===== src/rtl/ifu_fetch_ctrl.sv =====
// ifu_fetch_ctrl: fetches 16-byte instruction groups and hands them out as four
// independently consumed lanes, with redirect flushing and in-flight response drop.
module ifu_fetch_ctrl #(
  parameter logic [31:0] RESET_PC = 32'h8000_0000
) (
  input  logic         clk,
  input  logic         rst,
  input  logic         redirect_valid,
  input  logic [31:0]  redirect_pc,
  output logic         fetch_req_valid,
  input  logic         fetch_req_ready,
  output logic [31:0]  fetch_req_pc,
  input  logic         fetch_resp_valid,
  input  logic [127:0] fetch_resp_data,
  output logic         ifu_instA_valid,
  input  logic         ifu_instA_allowIn,
  output logic [31:0]  ifu_instA_data,
  output logic [31:0]  ifu_instA_pc,
  output logic         ifu_instB_valid,
  input  logic         ifu_instB_allowIn,
  output logic [31:0]  ifu_instB_data,
  output logic [31:0]  ifu_instB_pc,
  output logic         ifu_instC_valid,
  input  logic         ifu_instC_allowIn,
  output logic [31:0]  ifu_instC_data,
  output logic [31:0]  ifu_instC_pc,
  output logic         ifu_instD_valid,
  input  logic         ifu_instD_allowIn,
  output logic [31:0]  ifu_instD_data,
  output logic [31:0]  ifu_instD_pc
);
  typedef enum logic [1:0] {REQ, WAIT, DROP, HOLD} stateT;
  stateT        state, stateNext;
  logic [31:0]  pc;
  logic [1:0]   startOff;
  logic [3:0]   pending, allowIn, remain;
  logic [127:0] buffer;
  logic         unusedBits;
  assign unusedBits = ^redirect_pc[1:0];
  assign allowIn = {ifu_instD_allowIn, ifu_instC_allowIn, ifu_instB_allowIn, ifu_instA_allowIn};
  assign remain = pending & ~allowIn;
  always_comb begin
    stateNext = state;
    if (redirect_valid)
      stateNext = (state == WAIT || state == DROP || (state == REQ && fetch_req_ready)) ? DROP : REQ;
    else
      case (state)
        REQ:     stateNext = fetch_req_ready ? WAIT : REQ;
        WAIT:    stateNext = fetch_resp_valid ? HOLD : WAIT;
        DROP:    stateNext = fetch_resp_valid ? REQ : DROP;
        default: stateNext = (remain == 4'b0) ? REQ : HOLD;
      endcase
  end
  // pending is only ever nonzero in HOLD, so it drives the lane valids directly
  always_ff @(posedge clk or posedge rst) begin
    if (rst) begin
      state    <= REQ;
      pc       <= {RESET_PC[31:4], 4'b0};
      startOff <= RESET_PC[3:2];
      pending  <= 4'b0;
      buffer   <= 128'b0;
    end else begin
      state <= stateNext;
      if (redirect_valid) begin
        pc       <= {redirect_pc[31:4], 4'b0};
        startOff <= redirect_pc[3:2];
        pending  <= 4'b0;
      end else if (state == WAIT && fetch_resp_valid) begin
        buffer   <= fetch_resp_data;
        pending  <= 4'hF << startOff;
        startOff <= 2'b0;
      end else if (state == HOLD) begin
        pending <= remain;
        if (remain == 4'b0) pc <= pc + 32'd16;
      end
    end
  end
  assign fetch_req_valid = (state == REQ);
  assign fetch_req_pc    = pc;
  assign {ifu_instD_valid, ifu_instC_valid, ifu_instB_valid, ifu_instA_valid} = pending;
  assign ifu_instA_data = buffer[31:0];
  assign ifu_instB_data = buffer[63:32];
  assign ifu_instC_data = buffer[95:64];
  assign ifu_instD_data = buffer[127:96];
  assign ifu_instA_pc = {pc[31:4], 4'h0};
  assign ifu_instB_pc = {pc[31:4], 4'h4};
  assign ifu_instC_pc = {pc[31:4], 4'h8};
  assign ifu_instD_pc = {pc[31:4], 4'hC};
endmodule


===== config.mk =====
export PLATFORM = ihp-sg13g2
export DESIGN_NAME = ifu_fetch_ctrl
export DESIGN_NICKNAME = d
export VERILOG_FILES = /design/src/rtl/ifu_fetch_ctrl.sv
export SDC_FILE = /design/constraint.sdc
export NUM_CORES = 1
export LEC_CHECK = 0
export BUFFER_PORTS_ARGS = -buffer_cell sg13g2_buf_2
export CAP_MARGIN = 15
export CELL_PAD_IN_SITES_DETAIL_PLACEMENT = 1
export CELL_PAD_IN_SITES_GLOBAL_PLACEMENT = 1
export CORE_UTILIZATION = 35
export DETAILED_ROUTE_END_ITERATION = 16
export PLACE_DENSITY = 0.9
export SLEW_MARGIN = 20
export SYNTH_ARGS = -nofsm -noshare
export SYNTH_HDL_FRONTEND = slang
export SYNTH_SLANG_ARGS = --single-unit

===== constraint.sdc =====
create_clock -name clk -period 9.7 [get_ports clk]
set_input_delay 0.485 -clock clk [delete_from_list [all_inputs] [get_ports clk]]
set_output_delay 0.485 -clock clk [all_outputs]
set_load 0.01 [all_outputs]

; ---- Word level (Yosys, flattened, before mapping)
; Index checks and enable logic that the tools add are counted.
; W data, S select, Z words.
[op_classes]
addsub = 1
n_eq_ne = 4
shift = 1
n_mux = 16
bitwise_logic = 3
n_reduce_logical = 12
[ops]
columns = cell, count
row1 = $mux W32, 4
row2 = $add A32 B5 Y32 const B, 1
row3 = $mux W2, 7
row4 = $mux W4, 3
row5 = $pmux W2 S3, 1
row6 = $reduce_bool A2 Y1, 3
row7 = $and A4 B4 Y4, 1
row8 = $eq A2 B2 Y1 const B, 2
row9 = $logic_not A4 Y1, 1
row10 = $not A4 Y4, 1
row11 = $shl A4 B2 Y4 const A, 1
row12 = $reduce_and A3 Y1, 1
row13 = $reduce_bool A3 Y1, 1
row14 = $eq A2 B1 Y1 const B, 1
row15 = $logic_and A1 B1 Y1, 2
row16 = $logic_not A2 Y1, 1
row17 = $logic_or A1 B1 Y1, 2
row18 = $ne A2 B2 Y1 const B, 1
row19 = $reduce_and A2 Y1, 1
row20 = $mux W1, 1
row21 = $not A1 Y1, 1
[word_totals]
ff_bits = 168
input_bits = 169
elab_cells = 42

; ---- Logic depth before layout (Yosys ltp)
; Gate-level depths: netlist (run 1).
[depth]
ltp_word = 7
mapped_depth = 8

; ---- Worst setup path before layout (run 1)
; Ideal clock, no wire load.
[synth_timing]
path_kind = input to register
startpoint = input port ifu_instB_allowIn
endpoint = register pc[31], in the netlist fetch_req_pc[31]
setup_ps = 119
t_arrival_ps = 1257
t_required_ps = 9581
slack_ps = 8324
stages = 7
n_path_buf = 2
cell_sequence = nor2b_1 > or4_1 > buf_4 > or3_1 > buf_4 > or4_1 > nand3_1
[synth_between]
elab_chain_len = 5
[synth_lines]
columns = element, line
row1 = start: declaration, 20  ; input logic ifu_instB_allowIn,
row2 = $not A4 Y4, 41  ; assign remain = pending & ~allowIn;
row3 = $and A4 B4 Y4, 41
row4 = $logic_not A4 Y1, 74  ; if (remain == 4'b0) pc <= pc + 32'd16;
row5 = $reduce_bool A2 Y1 (no source line), --
row6 = $reduce_and A3 Y1 (no source line), --
row7 = end signal: assignment, 58  ; pc <= {RESET_PC[31:4], 4'b0};
row8 = end signal: assignment, 65  ; pc <= {redirect_pc[31:4], 4'b0};
row9 = end signal: assignment, 74
row10 = end: declaration, 34  ; logic [31:0] pc;
; No other way between the ends.
; A chain may end at the register's enable or synchronous reset.

==> flow_results.xml, run 1 <==
<?xml version="1.0" encoding="UTF-8"?>
<metrics>
  <group name="setup_path">
    <metric name="timing.critical_path.fanout_max" unit="">8</metric>
    <metric name="path_common_cell" unit="">sg13g2_buf_1</metric>
    <metric name="critPathMaxStageDelay" unit="ns">0.26</metric>
    <metric name="worst_setup_path_end_kind" unit="">asynchronous set/reset pin</metric>
    <metric name="reg2reg_to" unit="">buffer[71]$_DFFE_PP0P_</metric>
    <metric name="worst_r2r_path_depth" unit="">8</metric>
    <metric name="reg2reg_setup_slack" unit="ns">7.86</metric>
    <metric name="critical_path_depth" unit="">8</metric>
    <metric name="critPathBufInv" unit="">8</metric>
    <metric name="critical_path_arrival" unit="ns">2.15</metric>
    <metric name="required" unit="ns">9.87</metric>
    <metric name="cpLargestDelayFamily" unit="">buffers and inverters</metric>
    <metric name="critPathKind" unit="">input pin to asynchronous set/reset pin</metric>
    <metric name="rr_startpoint" unit="">state[1]$_DFF_PP0_</metric>
    <metric name="worst_setup_path_start_kind" unit="">input pin</metric>
    <metric name="slowest_stage" unit="">sg13g2_buf_1</metric>
    <metric name="timing.critical_path.cells" unit="">buf_2 &gt; inv_1 &gt; buf_1 &gt; buf_1 &gt; buf_1 &gt; buf_1 &gt; buf_1 &gt; buf_1</metric>
  </group>
  <group name="timing">
    <metric name="timing.slew.headroom" unit="%">84.8</metric>
    <metric name="min_period_over_period" unit="%">20.4</metric>
    <metric name="max_freq" unit="MHz">506</metric>
    <metric name="fin_tns_setup" unit="ns">0</metric>
    <metric name="slew_violations" unit="">0</metric>
    <metric name="finClkSkew" unit="ns">0.00908</metric>
    <metric name="finalSetupViolCount" unit="">0</metric>
    <metric name="rsz_0062_raised_after_global_routing" unit="">false</metric>
    <metric name="drv_fanout" unit="">1</metric>
    <metric name="worst_hold_slack" unit="ns">0.285</metric>
    <metric name="tightestPinTransition" unit="ns">0.381</metric>
    <metric name="period_needed" unit="ns">1.97</metric>
    <metric name="finalHoldViolCount" unit="">0</metric>
  </group>
  <group name="final_layout">
    <metric name="ant_cells" unit="">0</metric>
    <metric name="finish.utilization" unit="%">48.6</metric>
    <metric name="post_layout_nonfiller_instances" unit="">1076</metric>
    <metric name="fill_cells" unit="">2485</metric>
    <metric name="layout-area-overhead-vs-synth" unit="%">35.4</metric>
    <metric name="finish.instance_area" unit="sq um">18500</metric>
    <metric name="final_net_count" unit="">1243</metric>
    <metric name="share_of_cells_above_drive_strength_1" unit="%">45.4</metric>
  </group>
  <group name="clocking">
    <metric name="worst_skew_pair.late_latency" unit="ns">0.37</metric>
    <metric name="cts.hold.buffers_added" unit="">0</metric>
    <metric name="clk_root_buffer_cell" unit="">sg13g2_buf_8</metric>
    <metric name="cts_tree" unit="">done</metric>
    <metric name="postCtsSetupBuffers" unit="">0</metric>
    <metric name="cts-root-to-sink-buffers" unit="">3</metric>
    <metric name="cts-buffers-inserted" unit="">49</metric>
    <metric name="post_cts.resized_instances" unit="">0</metric>
    <metric name="cts.sinks" unit="">164</metric>
    <metric name="cts_htree_levels" unit="">5</metric>
    <metric name="clk_pin_slew" unit="ns">0.03</metric>
  </group>
  <group name="floorplan">
    <metric name="fp.coreArea" unit="sq um">38000</metric>
    <metric name="floorplan.die_area" unit="sq um">54100</metric>
    <metric name="die_height" unit="um">233</metric>
    <metric name="taps" unit="">0</metric>
    <metric name="rows" unit="">51</metric>
    <metric name="ios" unit="">462</metric>
    <metric name="fp.dieW" unit="um">233</metric>
    <metric name="initial_utilization" unit="%">35.9</metric>
  </group>
  <group name="worst_hold_path">
    <metric name="whs_endpoint" unit="">fetch_req_pc[20]$_DFFE_PP0P_</metric>
    <metric name="hp-class" unit="">input pin to flip-flop</metric>
    <metric name="hold_path_startpoint" unit="">redirect_pc[20]</metric>
    <metric name="hold_depth" unit="">3</metric>
  </group>
  <group name="detailed_routing">
    <metric name="detailroute.wirelength.metal3" unit="mm">16.6</metric>
    <metric name="drt_iter0_drc" unit="">298</metric>
    <metric name="detail_route.wirelength" unit="mm">40.0</metric>
    <metric name="route.layer.metal2.wl" unit="mm">23.0</metric>
    <metric name="drc_errors" unit="">0</metric>
    <metric name="post_drt_via_cell_ratio" unit="">5.51</metric>
    <metric name="detail-route-antenna-nets" unit="">0</metric>
    <metric name="post_drt_wl_per_cell" unit="um">37.2</metric>
    <metric name="detail_route.first_pass.iterations" unit="">4</metric>
    <metric name="wl_metal4" unit="um">357</metric>
    <metric name="via_count" unit="">5924</metric>
    <metric name="dr.max_layer_used" unit="">Metal4</metric>
  </group>
  <group name="pwr">
    <metric name="share_comb_of_total_power" unit="%">20.7</metric>
    <metric name="power_frac_seq" unit="%">52.0</metric>
    <metric name="p_clk_share" unit="%">27.4</metric>
    <metric name="leakage" unit="uW">1.27</metric>
    <metric name="power.density_cell_area" unit="nW/um^2">143</metric>
    <metric name="internal_power" unit="uW">2060</metric>
    <metric name="ir_worst_vdd" unit="uV">3020</metric>
    <metric name="switchingPower" unit="uW">590</metric>
    <metric name="netSwitchingFraction" unit="%">22.3</metric>
  </group>
  <group name="placed_design">
    <metric name="routability_cong" unit="">0.604</metric>
    <metric name="postPlaceCellArea" unit="sq um">17000</metric>
    <metric name="placed_instance_count" unit="">1023</metric>
    <metric name="numPortBuffers" unit="">439</metric>
    <metric name="detailedPlacementHpwl" unit="mm">32.5</metric>
  </group>
  <group name="grt">
    <metric name="track_usage" unit="%">9.56</metric>
    <metric name="antenna_found_initial" unit="">0</metric>
    <metric name="first_pass_grt_wire_length" unit="mm">57.7</metric>
    <metric name="first_global_vias" unit="">6640</metric>
    <metric name="global_route.overflow_total" unit="">0</metric>
    <metric name="grt_start_max_net_pins" unit="">17</metric>
  </group>
  <group name="run">
    <metric name="drv.max_cap_violation_count" unit="">0</metric>
  </group>
  <group name="status">
    <metric name="outcome" unit="">finished, violations left</metric>
    <metric name="violated_checks" unit="">max-fanout violations</metric>
  </group>
  <group name="synthesis">
    <metric name="syn_area_per_cell" unit="sq um">20.6</metric>
    <metric name="multiplexer_share_of_the_synthesized_area" unit="%">17.1</metric>
    <metric name="register_bit_count_reported_by_yosys" unit="">164</metric>
    <metric name="dominant_combinational_cell_family_by_area_after_synthesis" unit="">multiplexers</metric>
    <metric name="unique_cell_type_count_in_the_yosys_netlist" unit="">32</metric>
    <metric name="synth.yosys.seq_area_share" unit="%">58.8</metric>
    <metric name="synth_simple_gate_area_share" unit="%">8.65</metric>
    <metric name="cell_area_after_technology_mapping" unit="sq um">13700</metric>
    <metric name="synth.yosys.warnings" unit="">1</metric>
    <metric name="synthCells" unit="">662</metric>
    <metric name="synth_compound_area_share" unit="%">2.96</metric>
    <metric name="synth_xor_area_share" unit="%">2.44</metric>
  </group>
</metrics>
cell usage after synthesis, drive strengths merged:
| library cell | instances | area (sq um) |
|---|---|---|
| buf | 168 | 1320 |
| dfrbpq | 164 | 8030 |
| mux2 | 129 | 2340 |
| nand2 | 42 | 305 |
| o21ai | 34 | 308 |
| nand3 | 18 | 163 |
| xor2 | 13 | 189 |
| nand4 | 12 | 131 |
| and2 | 10 | 90.7 |
| xnor2 | 10 | 145 |
| nor2b | 9 | 81.6 |
| nor4 | 9 | 109 |
| nand2b | 6 | 54.4 |
| a21oi | 5 | 45.4 |
| inv | 5 | 27.2 |
| nor2 | 5 | 36.3 |
| or4 | 5 | 72.6 |
| and3 | 3 | 38.1 |
| nor3 | 3 | 27.2 |
| a21o | 2 | 25.4 |
| and4 | 2 | 29.0 |
| or2 | 2 | 18.1 |
| a221oi | 1 | 14.5 |
| a22oi | 1 | 10.8 |
| nand3b | 1 | 12.7 |
| or3 | 1 | 12.7 |
| tiehi | 1 | 7.26 |
| tielo | 1 | 7.26 |
final cells by class:
cell class	instances	area, sq um	share of cell area, %
Inverter	5	27.2	0.147
Sequential cell	164	8030	43.4
Clock buffer	49	1500	8.13
Multi-Input combinational cell	323	4260	23.0
Clock inverter	4	21.8	0.118
Tie cell	20	145	0.785
Timing Repair Buffer	511	4510	24.4
worst register-to-register path, delay by kind of cell (launching register included):
family / cells / stage delay, ns
mux: 1 / 0.21
simple gates: 2 / 0.13
buf+inv: 5 / 1.17
flops: 1 / 0.19
kinds of logic after synthesis:
kind of cell,Yosys count
and+or+nand+nor,128
buffers and inverters,173
xor gates and xnor gates,23
AOI/OAI and AO/OA,43
muxes,129
other,2
DFF,164
cells in the final DEF (no fill, tap or decap), types with 5 or more instances in the layout:
| cell type | instances |
|---|---|
| sg13g2_buf_16 | 16 |
| sg13g2_nand2_1 | 42 |
| sg13g2_nor2_1 | 5 |
| sg13g2_buf_8 | 33 |
| sg13g2_buf_1 | 72 |
| sg13g2_xor2_1 | 13 |
| sg13g2_nand4_1 | 12 |
| sg13g2_and2_1 | 10 |
| sg13g2_mux2_1 | 129 |
| sg13g2_or4_1 | 5 |
| sg13g2_xnor2_1 | 10 |
| sg13g2_buf_2 | 439 |
| sg13g2_a21oi_1 | 5 |
| sg13g2_nor2b_1 | 9 |
| sg13g2_o21ai_1 | 34 |
| sg13g2_inv_1 | 9 |
| sg13g2_nand2b_1 | 6 |
| sg13g2_tielo | 16 |
| sg13g2_dfrbpq_1 | 164 |
| sg13g2_nand3_1 | 18 |
| sg13g2_nor4_1 | 8 |
routing by layer:
metal / global-route usage, % / up-vias
Metal3: 14.2 / 55
Metal2: 25.0 / 2796
Metal1: - / 3073
Metal5: 0 / -
Metal4: 0.225 / 0
flip-flops by register name, indices dropped and copies added, names as in the netlist:
register / cells
buffer: 128
fetch_req_pc: 28
pending: 4
startOff: 2
state: 2
power groups by stage:
| stage | logic [uW] | clock network, uW | registers [uW] |
|---|---|---|---|
| floorplan | 195 | 0 | 1420 |
| global placement | 533 | 0 | 1370 |
| detailed placement | 549 | 0 | 1380 |
| CTS | 555 | 732 | 1380 |
| global route | 586 | 764 | 1400 |
| finish | 548 | 725 | 1380 |
worst max-delay path by stage:
stage | startpoint | end | slack [ns]
6_report | rst | buffer[50]$_DFFE_PP0P_ | 7.73
5_1_grt | rst | buffer[50]$_DFFE_PP0P_ | 7.56
4_1_cts | rst | buffer[50]$_DFFE_PP0P_ | 7.71
3_5_place_dp | rst | buffer[55]$_DFFE_PP0P_ | 7.37
3_3_place_gp | rst | buffer[55]$_DFFE_PP0P_ | 7.39
2_1_floorplan | rst | buffer[0]$_DFFE_PP0P_ | 6.22
stage by stage:
step | setup WS (ns) | total power (uW)
finish | 7.73 | 2650
detailed placement | 7.37 | 1930
global placement | 7.39 | 1900
CTS | 7.71 | 2670
global route | 7.56 | 2750
floorplan | 6.22 | 1610
Power figures use the tool's default switching activity.
==> run 2: changes to the inputs <==
--- a/config.mk
+++ b/config.mk
@@ -9,9 +9,9 @@
 export CAP_MARGIN = 15
 export CELL_PAD_IN_SITES_DETAIL_PLACEMENT = 1
 export CELL_PAD_IN_SITES_GLOBAL_PLACEMENT = 1
-export CORE_UTILIZATION = 35
+export CORE_UTILIZATION = 32
 export DETAILED_ROUTE_END_ITERATION = 16
-export PLACE_DENSITY = 0.9
+export PLACE_DENSITY = 0.87
 export SLEW_MARGIN = 20
 export SYNTH_ARGS = -nofsm -noshare
 export SYNTH_HDL_FRONTEND = slang
==> constraint.sdc (replaced) <==
create_clock -name clk -period 1.7 [get_ports clk]
set_input_delay 0.085 -clock clk [delete_from_list [all_inputs] [get_ports clk]]
set_output_delay 0.085 -clock clk [all_outputs]
set_load 0.01 [all_outputs]
==> run 2 against run 1 <==
Effect of this change: the flow still finishes with violations (max-fanout violations); core utilization up 2.0 points; highest routed layer unchanged; sequential share of layout area shrank 5.7 points; total power grew to 5.9 times the previous value; die area up 7.9%; critical endpoint is now fetch_req_pc[24]$_DFFE_PP0P_.
==> flow_results.xml, run 2 (synthesis gave the netlist of run 1 again) <==
<?xml version="1.0" encoding="UTF-8"?>
<metrics>
  <group name="setup_path">
    <metric name="critical_path_arrival" unit="ns">1.76</metric>
    <metric name="rr_startpoint" unit="">fetch_req_pc[5]$_DFFE_PP0P_</metric>
    <metric name="cp-startpoint" unit="">fetch_req_pc[5]$_DFFE_PP0P_</metric>
    <metric name="worst_setup_path_end_kind" unit="">flip-flop</metric>
    <metric name="worst_setup_path_start_kind" unit="">flip-flop</metric>
    <metric name="worst_r2r_path_depth" unit="">6</metric>
    <metric name="reg2reg_setup_slack" unit="ns">0.19</metric>
    <metric name="critPathKind" unit="">flip-flop to flip-flop</metric>
    <metric name="reg2reg_to" unit="">fetch_req_pc[24]$_DFFE_PP0P_</metric>
    <metric name="timing.critical_path.fanout_max" unit="">7</metric>
    <metric name="cp-endpoint" unit="">fetch_req_pc[24]$_DFFE_PP0P_</metric>
    <metric name="required" unit="ns">1.95</metric>
  </group>
  <group name="floorplan">
    <metric name="fp.coreArea" unit="sq um">42000</metric>
    <metric name="fp.dieW" unit="um">242</metric>
    <metric name="taps" unit="">0</metric>
    <metric name="ios" unit="">462</metric>
    <metric name="floorplan.die_area" unit="sq um">58400</metric>
    <metric name="initial_utilization" unit="%">32.5</metric>
    <metric name="die_height" unit="um">242</metric>
    <metric name="rows" unit="">54</metric>
  </group>
  <group name="timing">
    <metric name="finClkSkew" unit="ns">0.0161</metric>
    <metric name="tightestPinTransition" unit="ns">0.360</metric>
    <metric name="finalSetupViolCount" unit="">0</metric>
    <metric name="timing.slew.headroom" unit="%">85.7</metric>
    <metric name="finalHoldViolCount" unit="">0</metric>
    <metric name="fin_tns_setup" unit="ns">0</metric>
    <metric name="period_needed" unit="ns">1.51</metric>
    <metric name="setup_ws" unit="ns">0.187</metric>
    <metric name="rsz_0062_raised_after_global_routing" unit="">false</metric>
    <metric name="drv_fanout" unit="">1</metric>
    <metric name="max_freq" unit="MHz">661</metric>
    <metric name="min_period_over_period" unit="%">89.0</metric>
    <metric name="slew_violations" unit="">0</metric>
  </group>
  <group name="clocking">
    <metric name="worst_skew_pair.late_latency" unit="ns">0.38</metric>
    <metric name="clk_pin_slew" unit="ns">0.03</metric>
    <metric name="clk_root_buffer_cell" unit="">sg13g2_buf_8</metric>
    <metric name="cts.sinks" unit="">164</metric>
    <metric name="post_cts.resized_instances" unit="">0</metric>
    <metric name="cts-buffers-inserted" unit="">49</metric>
    <metric name="cts_tree" unit="">done</metric>
    <metric name="cts_htree_levels" unit="">5</metric>
    <metric name="cts-root-to-sink-buffers" unit="">3</metric>
  </group>
  <group name="pwr">
    <metric name="total_power_consumption" unit="uW">15700</metric>
    <metric name="ir_worst_vdd" unit="uV">9710</metric>
    <metric name="leakage" unit="uW">1.39</metric>
    <metric name="power.density_cell_area" unit="nW/um^2">739</metric>
  </group>
  <group name="final_layout">
    <metric name="leading_cell_types_in_the_layout_fill_and_taps_excluded" unit="">sg13g2_buf_2, sg13g2_dfrbpq_1, sg13g2_dlygate4sd3_1</metric>
    <metric name="largest_register_ff_count" unit="">128</metric>
    <metric name="post_layout_nonfiller_instances" unit="">1252</metric>
    <metric name="layout-area-overhead-vs-synth" unit="%">55.9</metric>
    <metric name="share_of_cells_above_drive_strength_1" unit="%">39.9</metric>
    <metric name="max_flop_register" unit="">buffer</metric>
    <metric name="final_common_cell" unit="">sg13g2_buf_2</metric>
    <metric name="ant_cells" unit="">0</metric>
    <metric name="finish.instance_area" unit="sq um">21300</metric>
    <metric name="final_net_count" unit="">1419</metric>
  </group>
  <group name="detailed_routing">
    <metric name="detail-route-antenna-nets" unit="">0</metric>
    <metric name="drc_errors" unit="">0</metric>
    <metric name="detail_route.first_pass.iterations" unit="">4</metric>
    <metric name="via_count" unit="">7353</metric>
    <metric name="drt_iter0_drc" unit="">556</metric>
    <metric name="post_drt_wl_per_cell" unit="um">41.2</metric>
    <metric name="detail_route.wirelength" unit="mm">51.6</metric>
    <metric name="post_drt_via_cell_ratio" unit="">5.87</metric>
  </group>
  <group name="worst_hold_path">
    <metric name="hold_depth" unit="">4</metric>
    <metric name="hold_path_startpoint" unit="">ifu_instA_allowIn</metric>
    <metric name="hp-class" unit="">input pin to flip-flop</metric>
  </group>
  <group name="grt">
    <metric name="global_route.overflow_total" unit="">0</metric>
    <metric name="first_pass_grt_wire_length" unit="mm">72.3</metric>
    <metric name="grt_start_max_net_pins" unit="">17</metric>
    <metric name="antenna_found_initial" unit="">0</metric>
    <metric name="first_global_vias" unit="">7648</metric>
    <metric name="track_usage" unit="%">11.4</metric>
  </group>
  <group name="placed_design">
    <metric name="dp_slack" unit="ns">0.200</metric>
    <metric name="detailedPlacementHpwl" unit="mm">32.4</metric>
    <metric name="numPortBuffers" unit="">439</metric>
    <metric name="routability_cong" unit="">0.603</metric>
    <metric name="placed_instance_count" unit="">1037</metric>
    <metric name="postPlaceCellArea" unit="sq um">17100</metric>
  </group>
  <group name="status">
    <metric name="violated_checks" unit="">max-fanout violations</metric>
    <metric name="outcome" unit="">finished, violations left</metric>
  </group>
  <group name="run">
    <metric name="drv.max_cap_violation_count" unit="">0</metric>
  </group>
</metrics>
## run 2: cell types whose count changed in the layout (fill, tap and decap cells not counted)
cell                  change
sg13g2_buf_4              +3
sg13g2_inv_4              +1
sg13g2_inv_1              -1
sg13g2_buf_1              +5
sg13g2_dlygate4sd3_1    +162
sg13g2_buf_2              +5
sg13g2_buf_8              +1
## run 2: cell type report
class	count	area, sq um
multi-input cells	323	4260
fillers	2625	20700
inverters	5	32.7
repair buffers	687	7300
flip-flops and latches	164	8030
tie cells	20	145
clock inverters	4	21.8
clock buffers	49	1500
## run 2: timing repair
item	CTS	global route
hold buffers	162	0
setup buffers	0	0
hold endpoints to repair	161	0
## run 2: worst min path at each step
| stage | slack [ns] | endpoint |
|---|---|---|
| after detailed placement | 0.24 | pending[3]$_DFFE_PP0P_ |
| after floorplan | 0.18 | startOff[1]$_DFFE_PP0P_ |
| final | 0.05 | pending[0]$_DFFE_PP0P_ |
| after global routing | 0.05 | pending[0]$_DFFE_PP0P_ |
| after global placement | 0.25 | pending[3]$_DFFE_PP0P_ |
| after CTS | 0.02 | pending[0]$_DFFE_PP0P_ |
## run 2: layer usage
layer / GRT usage [%] / wire (um) / up-vias
Metal3: 15.3 / 19600 / 226
Metal1: - / - / 3422
Metal2: 31.3 / 30000 / 3705
Metal5: 0 / 0 / -
Metal4: 0.801 / 1930 / 0
## run 2: stage by stage
step | util [%] | hold WS (ns)
3_3_place_gp | 40.7 | 0.248
2_1_floorplan | - | 0.184
5_1_grt | 50.7 | 0.0479
6_report | 50.7 | 0.0482
3_5_place_dp | 40.7 | 0.243
4_1_cts | 50.7 | 0.0237
## run 2: worst max-delay path, cell delays in order (launching register included)
cell and delay, ns:
sg13g2_dfrbpq_1 0.29, sg13g2_and2_1 0.19, sg13g2_nand3_1 0.25, sg13g2_buf_1 0.17
sg13g2_nor4_1 0.25, sg13g2_xnor2_1 0.16, sg13g2_o21ai_1 0.08
## run 2: power breakdown
part / switching (uW) / internal, uW / total, uW
combinational: 1700 / 1880 / 3580
clock: 1420 / 2800 / 4220
sequential: 670 / 7270 / 7940
total: 3790 / 12000 / 15700
==> run 3: changes to the inputs <==
--- a/config.mk
+++ b/config.mk
@@ -5,13 +5,15 @@
 export SDC_FILE = /design/constraint.sdc
 export NUM_CORES = 1
 export LEC_CHECK = 0
+export ABC_AREA = 1
+export ABC_CLOCK_PERIOD_IN_PS = 1700
 export BUFFER_PORTS_ARGS = -buffer_cell sg13g2_buf_2
 export CAP_MARGIN = 15
 export CELL_PAD_IN_SITES_DETAIL_PLACEMENT = 1
 export CELL_PAD_IN_SITES_GLOBAL_PLACEMENT = 1
 export CORE_UTILIZATION = 32
 export DETAILED_ROUTE_END_ITERATION = 16
-export PLACE_DENSITY = 0.87
+export PLACE_DENSITY = 0.88
 export SLEW_MARGIN = 20
 export SYNTH_ARGS = -nofsm -noshare
 export SYNTH_HDL_FRONTEND = slang
==> run 3 against run 2 <==
Effect of this change: flip-flop and latch count did not move; routed wire length rose by 0.22%; maximum frequency fell by 19%; critical endpoint is now fetch_req_pc[31]$_DFFE_PP1P_; total power rose by 1.1%; the run ends with max-fanout violations, negative setup slack unresolved; global-route usage rose by 0.21 points; first-iteration DRC count fell by 8.3%.
==> flow_results.xml, run 3 <==
<?xml version="1.0" encoding="UTF-8"?>
<metrics>
  <group name="status">
    <metric name="outcome" unit="">finished, violations left</metric>
    <metric name="violated_checks" unit="">max-fanout violations, negative setup slack</metric>
  </group>
  <group name="timing">
    <metric name="finalSetupViolCount" unit="">9</metric>
    <metric name="drv_fanout" unit="">1</metric>
    <metric name="timing.slew.headroom" unit="%">85.7</metric>
    <metric name="finalHoldViolCount" unit="">0</metric>
    <metric name="setup_ws" unit="ns">-0.161</metric>
    <metric name="finClkSkew" unit="ns">0.00669</metric>
    <metric name="max_freq" unit="MHz">537</metric>
    <metric name="period_needed" unit="ns">1.86</metric>
    <metric name="min_period_over_period" unit="%">109</metric>
    <metric name="tightestPinTransition" unit="ns">0.358</metric>
    <metric name="rsz_0062_raised_after_global_routing" unit="">true</metric>
    <metric name="slew_violations" unit="">0</metric>
  </group>
  <group name="floorplan">
    <metric name="fp.coreArea" unit="sq um">41000</metric>
    <metric name="initial_utilization" unit="%">32.8</metric>
    <metric name="floorplan.die_area" unit="sq um">57500</metric>
    <metric name="taps" unit="">0</metric>
    <metric name="die_height" unit="um">240</metric>
    <metric name="ios" unit="">462</metric>
    <metric name="fp.dieW" unit="um">240</metric>
    <metric name="rows" unit="">53</metric>
  </group>
  <group name="placed_design">
    <metric name="numPortBuffers" unit="">439</metric>
    <metric name="postPlaceCellArea" unit="sq um">17200</metric>
    <metric name="routability_cong" unit="">0.615</metric>
    <metric name="detailedPlacementHpwl" unit="mm">33.2</metric>
  </group>
  <group name="final_layout">
    <metric name="share_of_cells_above_drive_strength_1" unit="%">39.8</metric>
    <metric name="max_flop_register" unit="">buffer</metric>
    <metric name="final_net_count" unit="">1470</metric>
    <metric name="final_common_cell" unit="">sg13g2_buf_2</metric>
    <metric name="finish.instance_area" unit="sq um">21500</metric>
    <metric name="leading_cell_types_in_the_layout_fill_and_taps_excluded" unit="">sg13g2_buf_2, sg13g2_dlygate4sd3_1, sg13g2_dfrbpq_1</metric>
    <metric name="fill_cells" unit="">2648</metric>
    <metric name="ant_cells" unit="">0</metric>
    <metric name="largest_register_ff_count" unit="">128</metric>
    <metric name="layout-area-overhead-vs-synth" unit="%">59.9</metric>
  </group>
  <group name="detailed_routing">
    <metric name="detail_route.wirelength" unit="mm">51.7</metric>
    <metric name="dr.max_layer_used" unit="">Metal4</metric>
    <metric name="drt_iter0_drc" unit="">510</metric>
    <metric name="post_drt_wl_per_cell" unit="um">39.6</metric>
    <metric name="detail-route-antenna-nets" unit="">0</metric>
    <metric name="drc_errors" unit="">0</metric>
    <metric name="wl_metal4" unit="mm">1.39</metric>
    <metric name="via_count" unit="">7363</metric>
    <metric name="detailroute.wirelength.metal3" unit="mm">22.1</metric>
    <metric name="detail_route.first_pass.iterations" unit="">4</metric>
    <metric name="route.layer.metal2.wl" unit="mm">28.2</metric>
    <metric name="post_drt_via_cell_ratio" unit="">5.65</metric>
  </group>
  <group name="synthesis">
    <metric name="synth.top_cells.by_count" unit="">sg13g2_dfrbpq_1, sg13g2_buf_1, sg13g2_mux2_1</metric>
    <metric name="synth_xor_area_share" unit="%">0.324</metric>
    <metric name="synth_area_leaders" unit="">sg13g2_dfrbpq_1, sg13g2_mux2_1, sg13g2_buf_1</metric>
    <metric name="synth.yosys.seq_area_share" unit="%">59.9</metric>
    <metric name="postSynth.topFlopCell" unit="">sg13g2_dfrbpq_1</metric>
    <metric name="register_bit_count_reported_by_yosys" unit="">164</metric>
    <metric name="unique_cell_type_count_in_the_yosys_netlist" unit="">25</metric>
    <metric name="synth_compound_area_share" unit="%">2.65</metric>
    <metric name="multiplexer_share_of_the_synthesized_area" unit="%">17.3</metric>
    <metric name="synthCells" unit="">682</metric>
    <metric name="synth_simple_gate_area_share" unit="%">9.80</metric>
    <metric name="synthDominantAreaCellType" unit="">sg13g2_dfrbpq_1</metric>
    <metric name="synth.yosys.warnings" unit="">1</metric>
    <metric name="cell_area_after_technology_mapping" unit="sq um">13400</metric>
    <metric name="dominant_combinational_cell_family_by_area_after_synthesis" unit="">multiplexers</metric>
    <metric name="yosysMostFrequentCell" unit="">sg13g2_dfrbpq_1</metric>
    <metric name="synth_top_area_share" unit="%">59.9</metric>
    <metric name="syn_area_per_cell" unit="sq um">19.7</metric>
  </group>
  <group name="worst_hold_path">
    <metric name="hold_depth" unit="">4</metric>
    <metric name="hp-class" unit="">input pin to flip-flop</metric>
  </group>
  <group name="grt">
    <metric name="grt_start_max_net_pins" unit="">17</metric>
    <metric name="antenna_found_initial" unit="">0</metric>
    <metric name="global_route.overflow_total" unit="">0</metric>
    <metric name="first_global_vias" unit="">7857</metric>
    <metric name="first_pass_grt_wire_length" unit="mm">73.1</metric>
    <metric name="track_usage" unit="%">11.6</metric>
  </group>
  <group name="clocking">
    <metric name="worst_skew_pair.late_latency" unit="ns">0.37</metric>
    <metric name="cts_tree" unit="">done</metric>
    <metric name="clk_root_buffer_cell" unit="">sg13g2_buf_8</metric>
    <metric name="cts-root-to-sink-buffers" unit="">3</metric>
    <metric name="cts.sinks" unit="">164</metric>
    <metric name="clk_pin_slew" unit="ns">0.03</metric>
    <metric name="cts_htree_levels" unit="">5</metric>
    <metric name="cts-buffers-inserted" unit="">49</metric>
  </group>
  <group name="setup_path">
    <metric name="critPathMaxStageDelay" unit="ns">0.19</metric>
    <metric name="required" unit="ns">1.95</metric>
    <metric name="worst_setup_path_end_kind" unit="">flip-flop</metric>
    <metric name="reg2reg_setup_slack" unit="ns">-0.16</metric>
    <metric name="timing.critical_path.cells" unit="">nand2_2 &gt; nor3_2 &gt; nand4_1 &gt; nor3_2 &gt; nand4_1 &gt; nor3_2 &gt; nand3_1 &gt; nor3_2 &gt; nand3_1 &gt; buf_4 &gt; nor3_2 &gt; nand3_1 &gt; nand3_1 &gt; nand2_1</metric>
    <metric name="slowest_stage" unit="">sg13g2_dfrbpq_2</metric>
    <metric name="worst_r2r_path_depth" unit="">14</metric>
    <metric name="critical_path_arrival" unit="ns">2.11</metric>
    <metric name="critPathKind" unit="">flip-flop to flip-flop</metric>
    <metric name="timing.critical_path.fanout_max" unit="">4</metric>
    <metric name="path_common_cell" unit="">sg13g2_nor3_2</metric>
    <metric name="worst_setup_path_start_kind" unit="">flip-flop</metric>
  </group>
  <group name="pwr">
    <metric name="ir_worst_vdd" unit="uV">11300</metric>
    <metric name="power.density_cell_area" unit="nW/um^2">742</metric>
    <metric name="leakage" unit="uW">1.29</metric>
    <metric name="total_power_consumption" unit="uW">15900</metric>
  </group>
  <group name="run">
    <metric name="drv.max_cap_violation_count" unit="">0</metric>
  </group>
</metrics>
[run 3: cell count changes in the layout (fill, tap and decap cells not counted), sizes merged, moves of 13 or more]
| cell | delta |
|---|---|
| a22oi | +15 |
| nor2 | +18 |
| nand2 | +24 |
| buf | +18 |
| o21ai | -23 |
| xor2 | -13 |
| nand3 | +18 |
| inv | +33 |
[run 3: what timing repair did]
action / 4_1_cts / 5_1_grt
endpoints found under the setup margin: 9 / 12
hold endpoints to repair: 163 / 0
hold buffers: 163 / 0
pin swaps: 1 / 1
setup buffers: 4 / 3
resized for setup: 4 / 4
[run 3: power breakdown]
part | switching [uW] | total, uW | internal, uW
Clock | 1440 | 4250 | 2810
Sequential | 656 | 7910 | 7250
Combinational | 1830 | 3760 | 1920
Total | 3930 | 15900 | 12000
[run 3: layer usage]
layer / up-vias / track usage, %
Metal4: 0 / 0.485
Metal3: 153 / 17.2
Metal5: - / 0
Metal1: 3510 / -
Metal2: 3700 / 30.1
[run 3: path summary, 6_finish.rpt]
kind,endpoint,start
max in group asynchronous,buffer[113]$_DFFE_PP0P_,rst
worst min register to register,buffer[99]$_DFFE_PP0P_,buffer[99]$_DFFE_PP0P_
worst max-delay path,fetch_req_pc[31]$_DFFE_PP1P_,fetch_req_pc[4]$_DFFE_PP0P_
worst max register to register,fetch_req_pc[31]$_DFFE_PP1P_,fetch_req_pc[4]$_DFFE_PP0P_
min in group asynchronous,fetch_req_pc[30]$_DFFE_PP0P_,rst
worst min-delay path,pending[2]$_DFFE_PP0P_,ifu_instC_allowIn
[run 3: stage by stage]
step                cells  hold slack [ns]  setup TNS [ns]  worst slack, ns  util, %
finish               1304          0.00589           -1.12           -0.161     52.4
global route         1304          0.00216           -2.93           -0.326     52.4
CTS                  1302         0.000953          -0.911           -0.149     52.3
detailed placement   1081            0.247           -1.19           -0.168     41.9
global placement     1081            0.244          -0.275          -0.0571     41.9
floorplan             700            0.184           -2.29           -0.294        -
[run 3: final cells by class]
| class | count | area (sq um) | share of cell area [%] |
|---|---|---|---|
| clock buffers | 50 | 1510 | 7.04 |
| clock inverters | 4 | 21.8 | 0.101 |
| inverters | 38 | 225 | 1.05 |
| multi-input cells | 323 | 4050 | 18.9 |
| flip-flops and latches | 164 | 8040 | 37.5 |
| tie cells | 20 | 145 | 0.676 |
| repair buffers | 705 | 7460 | 34.8 |
[run 3: kinds of logic (layout without fill, tap and decap cells)]
kind of cell / count (synthesis) / in the layout
compound gates: 36 / 36
other cells: 2 / 20
xor+xnor: 3 / 3
mux: 128 / 128
buf+inv: 193 / 797
simple gates: 156 / 156
flops: 164 / 164
[run 3: critical path, delay by kind of cell (launching register included)]
kind | cells | cell delay [ns]
buf+inv | 1 | 0.11
simple gates | 13 | 1.42
flops | 1 | 0.19
